`src/rtl/pio_fifo_pkg.sv`:
```
// -----------------------------------------------------------------------------
// pio_fifo_pkg
// Shared constants and types for the PIO FIFO controller and its storage.
//   FIFO_WIDTH : data word width
//   FIFO_DEPTH : number of storage entries
//   LEVEL_W    : width of the occupancy count (must hold 0..FIFO_DEPTH)
//   grant_t    : which side wins a same-cycle push/pull conflict
// -----------------------------------------------------------------------------
package pio_fifo_pkg;

    localparam int FIFO_WIDTH = 32;
    localparam int FIFO_DEPTH = 4;
    localparam int LEVEL_W    = 3;

    typedef enum logic {
        PUSH = 1'b0,
        PULL = 1'b1
    } grant_t;

    // Side that gets the next conflict after the given side has been served.
    function automatic grant_t other_side(input grant_t g);
        return (g == PUSH) ? PULL : PUSH;
    endfunction

endpackage

```
`src/rtl/fifo.sv`:
```
// -----------------------------------------------------------------------------
// fifo
// Plain circular-buffer storage. It accepts at most one of push/pull per cycle
// (push wins if both are asserted) and gives no occupancy information; the
// caller is responsible for never pushing when full or pulling when empty.
//   clk   : clock
//   reset : synchronous active-high reset (pointers only; contents undefined)
//   push  : write din at the write pointer
//   pull  : load the oldest word into dout
//   din   : write data
//   dout  : registered read data, holds until the next pull
// -----------------------------------------------------------------------------
module fifo
    import pio_fifo_pkg::*;
#(
    parameter int WIDTH = FIFO_WIDTH,
    parameter int DEPTH = FIFO_DEPTH
) (
    input  logic             clk,
    input  logic             reset,
    input  logic             push,
    input  logic             pull,
    input  logic [WIDTH-1:0] din,
    output logic [WIDTH-1:0] dout
);

    localparam int PTR_W = (DEPTH > 1) ? $clog2(DEPTH) : 1;
    localparam logic [PTR_W-1:0] PTR_LAST = PTR_W'(DEPTH - 1);

    logic [WIDTH-1:0] r_mem [DEPTH];
    logic [PTR_W-1:0] r_wr_ptr;
    logic [PTR_W-1:0] r_rd_ptr;
    logic [WIDTH-1:0] r_dout;

    logic w_do_push;
    logic w_do_pull;

    assign w_do_push = push && !reset;
    assign w_do_pull = pull && !push && !reset;

    // Array kept free of reset so it maps onto RAM with a registered read port.
    always_ff @(posedge clk) begin
        if (w_do_push) begin
            r_mem[r_wr_ptr] <= din;
        end
        if (w_do_pull) begin
            r_dout <= r_mem[r_rd_ptr];
        end
    end

    always_ff @(posedge clk) begin
        if (reset) begin
            r_wr_ptr <= '0;
            r_rd_ptr <= '0;
        end else begin
            if (w_do_push) begin
                r_wr_ptr <= (r_wr_ptr == PTR_LAST) ? '0 : r_wr_ptr + 1'b1;
            end
            if (w_do_pull) begin
                r_rd_ptr <= (r_rd_ptr == PTR_LAST) ? '0 : r_rd_ptr + 1'b1;
            end
        end
    end

    assign dout = r_dout;

endmodule

```
`src/rtl/fifo_arbiter.sv`:
```
// -----------------------------------------------------------------------------
// fifo_arbiter
// Sequences the 4-entry fifo storage between a producer and a consumer with
// ready/valid handshakes, occupancy/status tracking, fair alternation on
// contention and sticky debug error flags.
//   clk, reset     : clock, synchronous active-high reset (also resets storage)
//   wr_valid/ready : producer handshake, wr_data is the offered word
//   rd_valid/ready : consumer handshake, rd_data is storage dout
//   level          : words held in storage (excludes the word on rd_data)
//   full / empty   : level == DEPTH / level == 0
//   thresh         : status threshold, below_thresh = level < thresh
//   overflow       : sticky, write attempted while full
//   stall          : sticky, read attempted with nothing available
//   clear_flags    : clears both sticky flags (a same-cycle set wins)
// -----------------------------------------------------------------------------
module fifo_arbiter
    import pio_fifo_pkg::*;
#(
    parameter int WIDTH = FIFO_WIDTH,
    parameter int DEPTH = FIFO_DEPTH
) (
    input  logic               clk,
    input  logic               reset,
    input  logic               wr_valid,
    input  logic [WIDTH-1:0]   wr_data,
    output logic               wr_ready,
    output logic               rd_valid,
    output logic [WIDTH-1:0]   rd_data,
    input  logic               rd_ready,
    output logic [LEVEL_W-1:0] level,
    output logic               full,
    output logic               empty,
    input  logic [LEVEL_W-1:0] thresh,
    output logic               below_thresh,
    output logic               overflow,
    output logic               stall,
    input  logic               clear_flags
);

    localparam logic [LEVEL_W-1:0] LEVEL_FULL = LEVEL_W'(DEPTH);

    logic [LEVEL_W-1:0] r_level;
    grant_t             r_turn;
    logic               r_rd_valid;
    logic               r_overflow;
    logic               r_stall;

    logic w_full;
    logic w_empty;
    logic w_pull_ok;
    logic w_push_ok;
    logic w_conflict;
    logic w_wr_ready;
    logic w_push;
    logic w_pull;
    logic w_set_overflow;
    logic w_set_stall;

    assign w_full  = (r_level == LEVEL_FULL);
    assign w_empty = (r_level == '0);

    // A pull is possible when storage has a word and the output slot is free
    // or being emptied this cycle.
    assign w_pull_ok  = !w_empty && (!r_rd_valid || rd_ready);
    assign w_push_ok  = wr_valid && !w_full;
    assign w_conflict = w_push_ok && w_pull_ok;

    // wr_ready deliberately excludes wr_valid so the producer may wait on it.
    assign w_wr_ready = !w_full && !(w_pull_ok && (r_turn == PULL));
    assign w_push     = wr_valid && w_wr_ready;
    assign w_pull     = w_pull_ok && !(w_push_ok && (r_turn == PUSH));

    assign w_set_overflow = wr_valid && w_full;
    assign w_set_stall    = rd_ready && !r_rd_valid && w_empty;

    always_ff @(posedge clk) begin
        if (reset) begin
            r_level    <= '0;
            r_turn     <= PUSH;
            r_rd_valid <= 1'b0;
            r_overflow <= 1'b0;
            r_stall    <= 1'b0;
        end else begin
            // push and pull are mutually exclusive, so the count never
            // moves by more than one and cannot leave 0..DEPTH.
            if (w_push) begin
                r_level <= r_level + 1'b1;
            end else if (w_pull) begin
                r_level <= r_level - 1'b1;
            end

            // Alternation only advances on genuine contention, so a lone
            // side never loses its place in line.
            if (w_conflict) begin
                r_turn <= other_side(r_turn);
            end

            if (w_pull) begin
                r_rd_valid <= 1'b1;
            end else if (rd_ready) begin
                r_rd_valid <= 1'b0;
            end

            r_overflow <= w_set_overflow || (r_overflow && !clear_flags);
            r_stall    <= w_set_stall    || (r_stall    && !clear_flags);
        end
    end

    fifo #(
        .WIDTH (WIDTH),
        .DEPTH (DEPTH)
    ) u_store (
        .clk   (clk),
        .reset (reset),
        .push  (w_push),
        .pull  (w_pull),
        .din   (wr_data),
        .dout  (rd_data)
    );

    assign wr_ready     = w_wr_ready;
    assign rd_valid     = r_rd_valid;
    assign level        = r_level;
    assign full         = w_full;
    assign empty        = w_empty;
    assign below_thresh = (r_level < thresh);
    assign overflow     = r_overflow;
    assign stall        = r_stall;

endmodule

```
`config.mk`:
```
export PLATFORM = asap7
export DESIGN_NAME = fifo_arbiter
export DESIGN_NICKNAME = d
export VERILOG_FILES = /design/src/rtl/pio_fifo_pkg.sv /design/src/rtl/fifo.sv /design/src/rtl/fifo_arbiter.sv
export SDC_FILE = /design/constraint.sdc
export NUM_CORES = 1
export LEC_CHECK = 0
export BUFFER_PORTS_ARGS = -buffer_cell BUFx3_ASAP7_75t_R
export CAP_MARGIN = 30
export CORE_MARGIN = 0.5
export CORE_UTILIZATION = 59
export CORNER = BC
export CTS_BUF_LIST = BUFx16f_ASAP7_75t_R
export DETAILED_ROUTE_END_ITERATION = 12
export MAX_ROUTING_LAYER = M5
export PLACE_DENSITY = 0.81
export SYNTH_ARGS = -nofsm -noshare
export SYNTH_HDL_FRONTEND = slang
export SYNTH_SLANG_ARGS = --single-unit
```
`constraint.sdc`:
```
# times in ps, capacitances in fF
create_clock -name clk -period 360 [get_ports clk]
set_clock_uncertainty 10 [all_clocks]
set_input_delay 54 -clock clk [delete_from_list [all_inputs] [get_ports clk]]
set_output_delay 54 -clock clk [all_outputs]
set_load 1 [all_outputs]
```
==> key figures, run 1 <==
Run status
  – Status: finished clean

Detailed routing
  – Wire length on M2: 890 um
  – M3 wire len: between 1000 and 1500 um
  – M4 Wirelength: 271 um
  – First-iteration detailed-routing DRC count: between 200 and 250
  – DRT Pass-1 Iters: 4
  – Top routing layer used: M5
  – Drt wl/cell: 2.154 um
  – DRT Wirelength: 2331 um
  – Total number of vias: 8477
  – # DRC: 0
  – Routed Antenna Nets: 0
  – Vias per Instance: 7.835

Worst hold path
  – Hold Crit Depth: 3
  – Hold Path End: u_store.r_mem[1][0]$_DFFE_PP_
  – HP Start: wr_data[0]
  – Hold crit path type: input port to flop

Worst setup path
  – Kind of critical path: flop to primary output
  – Crit end category: primary output
  – CP Max Fanout: 20
  – Reg2Reg Launch Point: level[0]$_SDFFE_PP0P_
  – R2R cell count: 5
  – Worst Setup Start Kind: flop
  – Reg2reg end: u_store.r_mem[1][11]$_DFFE_PP_
  – Setup slack, reg-to-reg: roughly 63 ps
  – Critical Path RT: 296 ps
  – Worst endpoint data arrival time: 265 ps

Layout
  – N_diodes: 0
  – Commonest non-fill, non-tap cell in the layout: INVx1
  – Fill count: 982
  – Fin area: approximately 130 um^2
  – Area grow syn2layout: 9.647%
  – Most frequent cells in the layout: INVx1, DFFHQNx1, BUFx3, AND4x1, OA21x2
  – Fraction of layout cells with a size suffix above 1: 34.80%
  – Final core occ: 66.17%
  – Nets: roughly 1000

Logic synthesis
  – Cell area after synthesis: 116.2 um^2
  – Yosys warns: 1
  – Sequential share of the synthesized area: between 40% and 50%
  – Async SR Flop Fraction: 0%
  – Xor-xnor portion of the synthesized cell area: 0.2760%
  – Yosys reg bits: 171
  – Compound-Gate Fraction of Synth Area: 21.98%
  – Netlist cell types: 30
  – Synth Instances: 940
  – Synth Flop Type: DFFHQNx1
  – Avg Inst Size Synth: 0.1236 um^2
  – Post-synthesis simple-gate area fraction: 21.98%
  – Top-area cell type share of the netlist area: 42.91%
  – Adder-cell share of the synthesized area: 0.1129%
  – Synth area leader: DFFHQNx1
  – Synth area leaders: DFFHQNx1, AND4x1, OA211x2
  – Main combinational cell family by area after synthesis: simple AND/OR/NAND/NOR gates
  – Synthesized Nets: 980

STA
  – Finish-stage setup viols: 0
  – Post-route setup TNS: 0 ps
  – Pins Over Slew Limit: 0
  – Final hold violation count: 0
  – FMAX: between 3000 and 4000 MHz
  – Final worst path period share: 91.36%
  – Crit path time final: roughly 330 ps
  – Unrepaired setup endpoints after global routing: no
  – Worst-Margin Slew: 161.2 ps
  – Relative slew slack: 49.61%

Floorplan
  – Core area: 192.6 um^2
  – Die Wd: 15.03 um
  – Initial Util: 60.35%
  – # IOs: roughly 80
  – Row cnt: 51
  – DIE AREA: between 200 and 250 um^2
  – Die Y: 15.03 um

Power and ir drop
  – Max VDD drop: approximately 0.0068 V
  – Power per cell area: 22460 nW/um^2
  – P_leak: 0.07855 uW

GRT
  – Global Route Usage Sum: 16.35%
  – Largest net degree at the start of global routing: approximately 100
  – First-pass GRT wire length: 3675 um
  – Vias in the first global route: around 7600
  – Grt total ovfl: 0

Clock network
  – Clk buf depth: 2
  – Root buffer cell: BUFx16f
  – Insertion delay to the later sink of the worst-skew pair: roughly 47 ps
  – Cts hold-fix bufs: 0
  – Post-CTS setup buffer count: 0
  – Clk sinks: 171
  – TritonCTS buffer count: 17
  – H-Tree Depth: 4
  – TritonCTS clock tree: built
  – Clock transition at path regs: 11 ps
  – Post-CTS sizing: 0

Placed design
  – Dpl hpwl: 1362 um
  – Port-buffer cells: 81
  – Placed cell area: 121.0 um^2
  – Placer Congestion: 0.5788

Run
  – Max_cap viols: 0
-- flip-flops by register name (all words and copies together) (netlist names) --
name,count
r_turn,1
stall,1
rd_valid,1
level,3
u_store.r_rd_ptr,2
u_store.r_wr_ptr,2
u_store.r_mem,128
u_store.dout,32
overflow,1
-- metal layers --
| metal | GRT usage, % | vias to the layer above |
|---|---|---|
| M7 | - | - |
| M6 | - | 0 |
| M5 | 2.532 | 0 |
| M4 | 2.491 | 55 |
| M3 | 25.08 | 549 |
| M2 | 31.23 | 4576 |
| M1 | - | 3297 |
-- layout make-up --
cell class              instances  area (um^2)  area share, %
multi-input cells             508        51.55          40.46
flip-flops and latches        171        49.89          39.15
repair buffers                 99        9.069          7.117
inverters                     171        7.480          5.870
clock buffers                  17        5.453          4.279
well taps                     102        2.974          2.334
clock inverters                14        1.006         0.7895
-- cell families (layout without fill, tap and decap cells) --
group                      count (synthesis)  in the layout
buffers and inverters                    261            301
and+or+nand+nor                          260            260
AOI/OAI and AO/OA                        245            245
DFF                                      171            171
xor gates and xnor gates                   2              2
adders and majority gates                  1              1
-- report_power, final --
group	internal, uW	switching, uW	leakage (uW)
clock network	448	311	0.00621
registers	1180	119	0.0269
logic	462	346	0.0455
-- worst max-delay path, cell delays in order, from the launching register on --
cell	delay, ps
DFFHQNx1	60
AND3x1	45
NOR3x2	40
BUFx3	36
NOR2x1	12
BUFx3	14
-- worst max path at each step --
| stage | start | to | slack, ps | depth (start not counted) |
|---|---|---|---|---|
| floorplan | level[1]$_SDFFE_PP0P_ | u_store.r_mem[1][10]$_DFFE_PP_ | 144 | 8 |
| global placement | level[0]$_SDFFE_PP0P_ | u_store.r_mem[2][8]$_DFFE_PP_ | 78 | 5 |
| detailed placement | level[0]$_SDFFE_PP0P_ | u_store.r_mem[2][8]$_DFFE_PP_ | 73 | 5 |
| CTS | level[0]$_SDFFE_PP0P_ | wr_ready | 35 | 5 |
| global route | level[0]$_SDFFE_PP0P_ | wr_ready | 22 | 5 |
| finish | level[0]$_SDFFE_PP0P_ | wr_ready | 31 | 5 |
-- synthesized netlist by cell type (all sizes together), types with 2 or more instances --
cell    instances
NOR2            9
AND5            2
BUF            90
OR5             3
AND3            8
DFFHQN        171
INV           171
OAI21           3
AND4           96
AO21          102
NAND2          65
OA21           69
OR3             5
AND2            4
OR4            66
OA211          67
-- metrics by stage --
step | power [uW] | worst slack, ps | hold slack (ps) | instances
3_3_place_gp | 2108 | 78.21 | 34.61 | 1051
2_1_floorplan | 1943 | 143.8 | 33.36 | 940
6_report | 2862 | 31.09 | 19.85 | 1082
3_5_place_dp | 2116 | 73.43 | 34.88 | 1051
5_1_grt | 2937 | 21.69 | 17.08 | 1082
4_1_cts | 2863 | 35.00 | 17.75 | 1082
No activity file was read; power rests on OpenSTA's default activity.
==> run 2, diff against run 1 <==
Settings changed: CORE_MARGIN 0.5 to 1, CORE_UTILIZATION 59 to 24, PLACE_DENSITY 0.81 to default.
==> run 2 against run 1 <==
Against the previous run: non-clock buffer count shrank 1; cell count grew 5.5%; utilization shrank 39 points; highest routed layer unchanged; combinational power grew 0.9%; critical path type is now flop to flop; worst setup slack gained 38 ps; sequential share of layout area shrank 0.75 points; critical path depth shrank 1; first-iteration DRC count grew 4.5%; worst hold slack lost 2.2 ps; critical endpoint is now u_store.r_mem[1][18]$_DFFE_PP_; sequential power is essentially flat; cell area grew 1.9%.
==> key figures, run 2 (same netlist as run 1, synthesis figures left out) <==
Floorplan
  – Die Y: 24.01 um
  – Initial Util: 24.18%
  – DIE AREA: 576.2 um^2
  – Die Wd: 24.01 um
  – Core area: 480.7 um^2
  – Row cnt: 81
  – # IOs: around 80

Placed design
  – Dpl hpwl: 1716 um
  – DP Cell Count: roughly 1100
  – Placer Congestion: 0.5699
  – Port-buffer cells: 81

STA
  – Relative slew slack: 32.59%
  – FMAX: between 3000 and 4000 MHz
  – Post-route setup TNS: 0 ps
  – Pins Over Slew Limit: 0
  – Final worst path period share: between 80% and 90%
  – Worst-Margin Slew: 215.7 ps
  – Finish-stage setup viols: 0
  – Unrepaired setup endpoints after global routing: no
  – Crit path time final: 291.1 ps
  – Final hold violation count: 0

Layout
  – Largest register FFs: 128
  – Fill count: 2107
  – Biggest register: u_store.r_mem
  – Most frequent cells in the layout: INVx1, DFFHQNx1, AND4x1, BUFx3, OA21x2
  – N_diodes: 0
  – Commonest non-fill, non-tap cell in the layout: INVx1
  – FF/Latch Area: 49.89 um^2
  – Final core occ: 27.03%
  – Area of the multi-input gates: 51.55 um^2
  – Fraction of layout cells with a size suffix above 1: 34.69%
  – Area grow syn2layout: 11.78%
  – Final Non-Filler Cells: 1142
  – Nets: 1007

Run
  – Max_cap viols: 0

Worst setup path
  – Critical path startpoint: level[0]$_SDFFE_PP0P_
  – Crit end category: flop
  – Kind of critical path: flop to flop
  – Reg2Reg Launch Point: level[0]$_SDFFE_PP0P_
  – Slowest cell delay on critical path: 86 ps
  – Stages on the worst setup path: 4
  – Worst Setup EP: u_store.r_mem[1][18]$_DFFE_PP_
  – Crit path max-delay cell type: OR5x2
  – Reg2reg end: u_store.r_mem[1][18]$_DFFE_PP_
  – R2R cell count: 4
  – Critical Path RT: 391 ps
  – Top delay family on crit path: simple AND/OR/NAND/NOR gates
  – Bufs and invs on worst path: 0
  – Setup slack, reg-to-reg: 69 ps
  – Worst Setup Start Kind: flop
  – Crit path cell chain: AND3x1, NOR3x2, OR5x2, AO21x2
  – Worst endpoint data arrival time: 322 ps
  – CP Max Fanout: 32

Worst hold path
  – Hold crit path type: input port to flop

Run status
  – Status: finished clean

GRT
  – Largest net degree at the start of global routing: 102
  – Grt total ovfl: 0
  – First-pass GRT wire length: roughly 4200 um
  – Global Route Usage Sum: between 7 and 8%
  – Vias in the first global route: 7398

Detailed routing
  – # DRC: 0
  – First-iteration detailed-routing DRC count: 232
  – Routed Antenna Nets: 0
  – DRT Pass-1 Iters: 4
  – DRT Wirelength: 2844 um
  – Vias per Instance: 7.334
  – Total number of vias: between 8000 and 9000
  – Drt wl/cell: 2.490 um

Clock network
  – TritonCTS buffer count: 17
  – Post-CTS setup buffer count: 0
  – Clock transition at path regs: 15 ps
  – Cts hold-fix bufs: 0
  – Post-CTS sizing: 0
  – H-Tree Depth: 4
  – TritonCTS clock tree: built
  – Insertion delay to the later sink of the worst-skew pair: 48 ps
  – Root buffer cell: BUFx16f
  – Clk sinks: 171
  – Clk buf depth: 2

Power and ir drop
  – P_leak: 0.07857 uW
  – Power per cell area: 22450 nW/um^2
  – Power Total: 2917 uW
  – Max VDD drop: 0.008375 V
-- run 2: cell types whose count changed in the layout (fill, tap and decap cells not counted), sizes merged --
cell	before	now
INV	185	183
CKINVDC	0	2
-- run 2: worst min path at each step --
| stage | startpoint | to | slack (ps) | depth (start not counted) |
|---|---|---|---|---|
| after detailed placement | u_store.r_mem[1][31]$_DFFE_PP_ | u_store.r_mem[1][31]$_DFFE_PP_ | 35 | 2 |
| after CTS | wr_data[30] | u_store.r_mem[2][30]$_DFFE_PP_ | 16 | 3 |
| after global routing | wr_data[17] | u_store.r_mem[2][17]$_DFFE_PP_ | 17 | 3 |
| after global placement | u_store.r_mem[1][0]$_DFFE_PP_ | u_store.r_mem[1][0]$_DFFE_PP_ | 34 | 2 |
| after floorplan | u_store.r_mem[1][0]$_DFFE_PP_ | u_store.r_mem[1][0]$_DFFE_PP_ | 33 | 2 |
| final | wr_data[6] | u_store.r_mem[2][6]$_DFFE_PP_ | 18 | 3 |
-- run 2: metrics by stage --
step / cell area (um^2) / hold WS [ps] / setup WS (ps)
floorplan: 116.2 / 33.36 / 143.8
global placement: 122.6 / 34.45 / 77.26
detailed placement: 122.6 / 34.61 / 73.37
CTS: 129.9 / 15.67 / 70.48
global route: 129.9 / 16.65 / 62.72
finish: 129.9 / 17.68 / 68.88
-- run 2: cell type report --
| type | instances | share of cell area [%] |
|---|---|---|
| Timing Repair Buffer | 98 | 6.869 |
| Sequential cell | 171 | 38.41 |
| Clock buffer | 18 | 4.444 |
| Tap cell | 162 | 3.636 |
| Multi-Input combinational cell | 508 | 39.69 |
| Inverter | 171 | 5.758 |
| Clock inverter | 14 | 1.201 |
-- run 2: routing by layer --
layer | up-vias | global-route usage, % | routed length (um)
M1 | 3296 | - | -
M4 | 63 | 2.041 | 256
M3 | 454 | 10.48 | 1256
M2 | 4562 | 14.58 | 1239
M7 | - | - | 0
M6 | 0 | - | 0
M5 | 0 | 1.758 | 91
-- run 2: worst reg2reg max path, delay by kind of cell (launching register included) --
| family | cells | stage delay, ps |
|---|---|---|
| simple gates | 3 | 173 |
| flops | 1 | 59 |
| compound gates | 1 | 42 |
-- run 2: power by group --
part	leakage, uW	internal [uW]	switching [uW]
Clock	0.00668	477	334
Sequential	0.0269	1170	117
Combinational	0.0450	461	354
Total	0.0786	2110	805
==> run 3, diff against run 2 <==
Settings changed: ABC_AREA from default to 1.
Clock period 360 ps to 270 ps, I/O delays scaled along.
==> run 3 against run 2 <==
Against the previous run: flip-flop and latch count did not move; combinational power rose by 140%; non-clock buffer count rose by 31; cell count rose by 9.6%; cell area rose by 8.2%; area after synthesis rose by 5.6%; first-iteration DRC count fell by 53%; worst setup slack got worse by 52 ps; total power rose by 68%; global-route usage fell by 0.71 points; critical endpoint is now u_store.r_mem[1][15]$_DFFE_PP_.
==> key figures, run 3 <==
Logic synthesis
  – Sequential share of the synthesized area: 40.63%
  – Yosys reg bits: 171
  – Synth area leaders: DFFHQNx1, OAI21x1, AO21x1
  – Yosys warns: 1
  – Commonest cells post-synth: OAI21x1, INVx1, DFFHQNx1
  – Netlist cell types: 22
  – Avg Inst Size Synth: 0.1237 um^2
  – Most frequent cell after synthesis: OAI21x1
  – Synthesized Nets: around 1000
  – Synth area leader: DFFHQNx1
  – Async SR Flop Fraction: 0%
  – Synth Instances: 992
  – Top-area cell type share of the netlist area: 40.63%
  – Synth Flop Type: DFFHQNx1
  – Cell area after synthesis: 122.7 um^2

Layout
  – Fill count: 2308
  – Fraction of layout cells with a size suffix above 1: 19.71%
  – N_diodes: 0
  – Most frequent cells in the layout: OAI21x1, INVx1, DFFHQNx1, AO21x1, BUFx3
  – Fin area: 140.6 um^2
  – Commonest non-fill, non-tap cell in the layout: OAI21x1
  – Area grow syn2layout: 14.53%
  – Nets: 1114
  – Biggest register: u_store.r_mem
  – Largest register FFs: 128
  – Final Non-Filler Cells: 1252

Floorplan
  – Die Y: 24.61 um
  – Die Wd: 24.61 um
  – Row cnt: 83
  – Core area: 505.8 um^2
  – DIE AREA: between 600 and 700 um^2
  – # IOs: 82
  – Initial Util: between 20% and 30%

Detailed routing
  – Routed Antenna Nets: 0
  – Drt wl/cell: 2.091 um
  – DRT Pass-1 Iters: 3
  – First-iteration detailed-routing DRC count: approximately 110
  – Total number of vias: approximately 8000
  – Vias per Instance: approximately 6.5
  – # DRC: 0
  – DRT Wirelength: 2618 um

Clock network
  – H-Tree Depth: 4
  – Clk sinks: 171
  – TritonCTS clock tree: built
  – TritonCTS buffer count: 17
  – Clock transition at path regs: 12 ps
  – Insertion delay to the later sink of the worst-skew pair: 51 ps
  – Root buffer cell: BUFx16f
  – Clk buf depth: 2

GRT
  – First-pass GRT wire length: 4067 um
  – Largest net degree at the start of global routing: 129
  – Global Route Usage Sum: approximately 7%
  – Grt total ovfl: 0
  – Vias in the first global route: 7474

Worst setup path
  – Crit end category: flop
  – Critical path startpoint: level[1]$_SDFFE_PP0P_
  – Critical Path RT: roughly 300 ps
  – Reg2Reg Launch Point: level[1]$_SDFFE_PP0P_
  – CP Max Fanout: 64
  – Worst Setup Start Kind: flop
  – Kind of critical path: flop to flop
  – Worst endpoint data arrival time: 279 ps

STA
  – Finish-stage setup viols: 0
  – FMAX: between 3000 and 4000 MHz
  – Final worst path period share: 93.80%
  – Unrepaired setup endpoints after global routing: no
  – Post-route setup TNS: 0 ps
  – Final hold violation count: 0
  – Pins Over Slew Limit: 0
  – Relative slew slack: 56.05%
  – Worst-Margin Slew: 140.6 ps
  – Crit path time final: 253.3 ps

Placed design
  – Placed cell area: 132.1 um^2
  – DP Cell Count: between 1000 and 1500
  – Dpl hpwl: 1734 um
  – Port-buffer cells: 81
  – Placer Congestion: 0.5750

Worst hold path
  – HP Start: wr_data[16]
  – Hold crit path type: input port to flop

Power and ir drop
  – Max VDD drop: 0.008112 V
  – P_leak: 0.08203 uW
  – Power per cell area: 34950 nW/um^2

Run
  – Max_cap viols: 0

Run status
  – Status: finished clean
==> run 3: kinds of logic (layout without fill, tap and decap cells) <==
group / after synthesis / in the layout / share of synthesized area [%]
simple gates: 99 / 99 / 7.341
fa+ha+maj: 1 / 1 / 0.1069
flops: 171 / 171 / 40.63
xor+xnor: 2 / 2 / 0.2613
compound gates: 439 / 439 / 38.60
buf+inv: 280 / 374 / 13.07
==> run 3: worst paths after layout <==
path,to,slack [ps],depth (start not counted)
setup reg to reg,u_store.r_mem[1][15]$_DFFE_PP_,17,8
setup / recovery,u_store.r_mem[1][15]$_DFFE_PP_,17,8
hold / removal,u_store.r_mem[2][16]$_DFFE_PP_,2,3
hold reg to reg,u_store.r_mem[3][14]$_DFFE_PP_,32,3
==> run 3: layout make-up <==
| type | count | area [um^2] | share of cell area, % |
|---|---|---|---|
| clock buffer | 19 | 6.094 | 4.336 |
| clock inverter | 12 | 1.064 | 0.7572 |
| inverter | 214 | 9.462 | 6.732 |
| multi-input combinational | 541 | 56.89 | 40.47 |
| sequential | 171 | 49.89 | 35.49 |
| tap | 166 | 4.841 | 3.444 |
| timing repair buffer | 129 | 12.32 | 8.765 |
==> run 3: repair_timing <==
action	in CTS	in global routing
hold endpoints to repair	18	0
hold buffers	5	0
endpoints found under the setup margin	0	83
setup buffers	0	7
resized for setup	0	1
==> run 3: where the power goes <==
group / switching (uW) / internal (uW) / total [uW]
logic: 1070 / 861 / 1930
registers: 194 / 1700 / 1890
clock network: 428 / 663 / 1090
total: 1690 / 3220 / 4910
==> run 3: critical path, cell delays in order, from the launching register on <==
cell and delay [ps]:
DFFHQNx2 48, NAND2x2 19, INVx3 10, AOI21x1 16, AOI21x1 19, NAND2x2 24, BUFx24 26, OAI21x1 17
OAI21x1 8
==> run 3: per-stage QoR <==
step	power [uW]	utilization (%)	hold slack, ps	worst slack, ps
floorplan	3496	-	31.05	57.02
global placement	3832	26.11	31.72	23.72
detailed placement	3851	26.11	32.07	15.93
CTS	4927	27.60	0.3052	17.50
global route	5093	27.79	3.178	9.619
finish	4913	27.79	2.401	16.74
==> run 3: layer usage <==
layer | track usage (%) | vias up | wire length, um
M1 | - | 3316 | -
M5 | 1.131 | 0 | 51
M4 | 1.528 | 58 | 165
M2 | 12.36 | 4431 | 1087
M3 | 10.83 | 296 | 1313
M6 | - | 0 | 0
M7 | - | - | 0
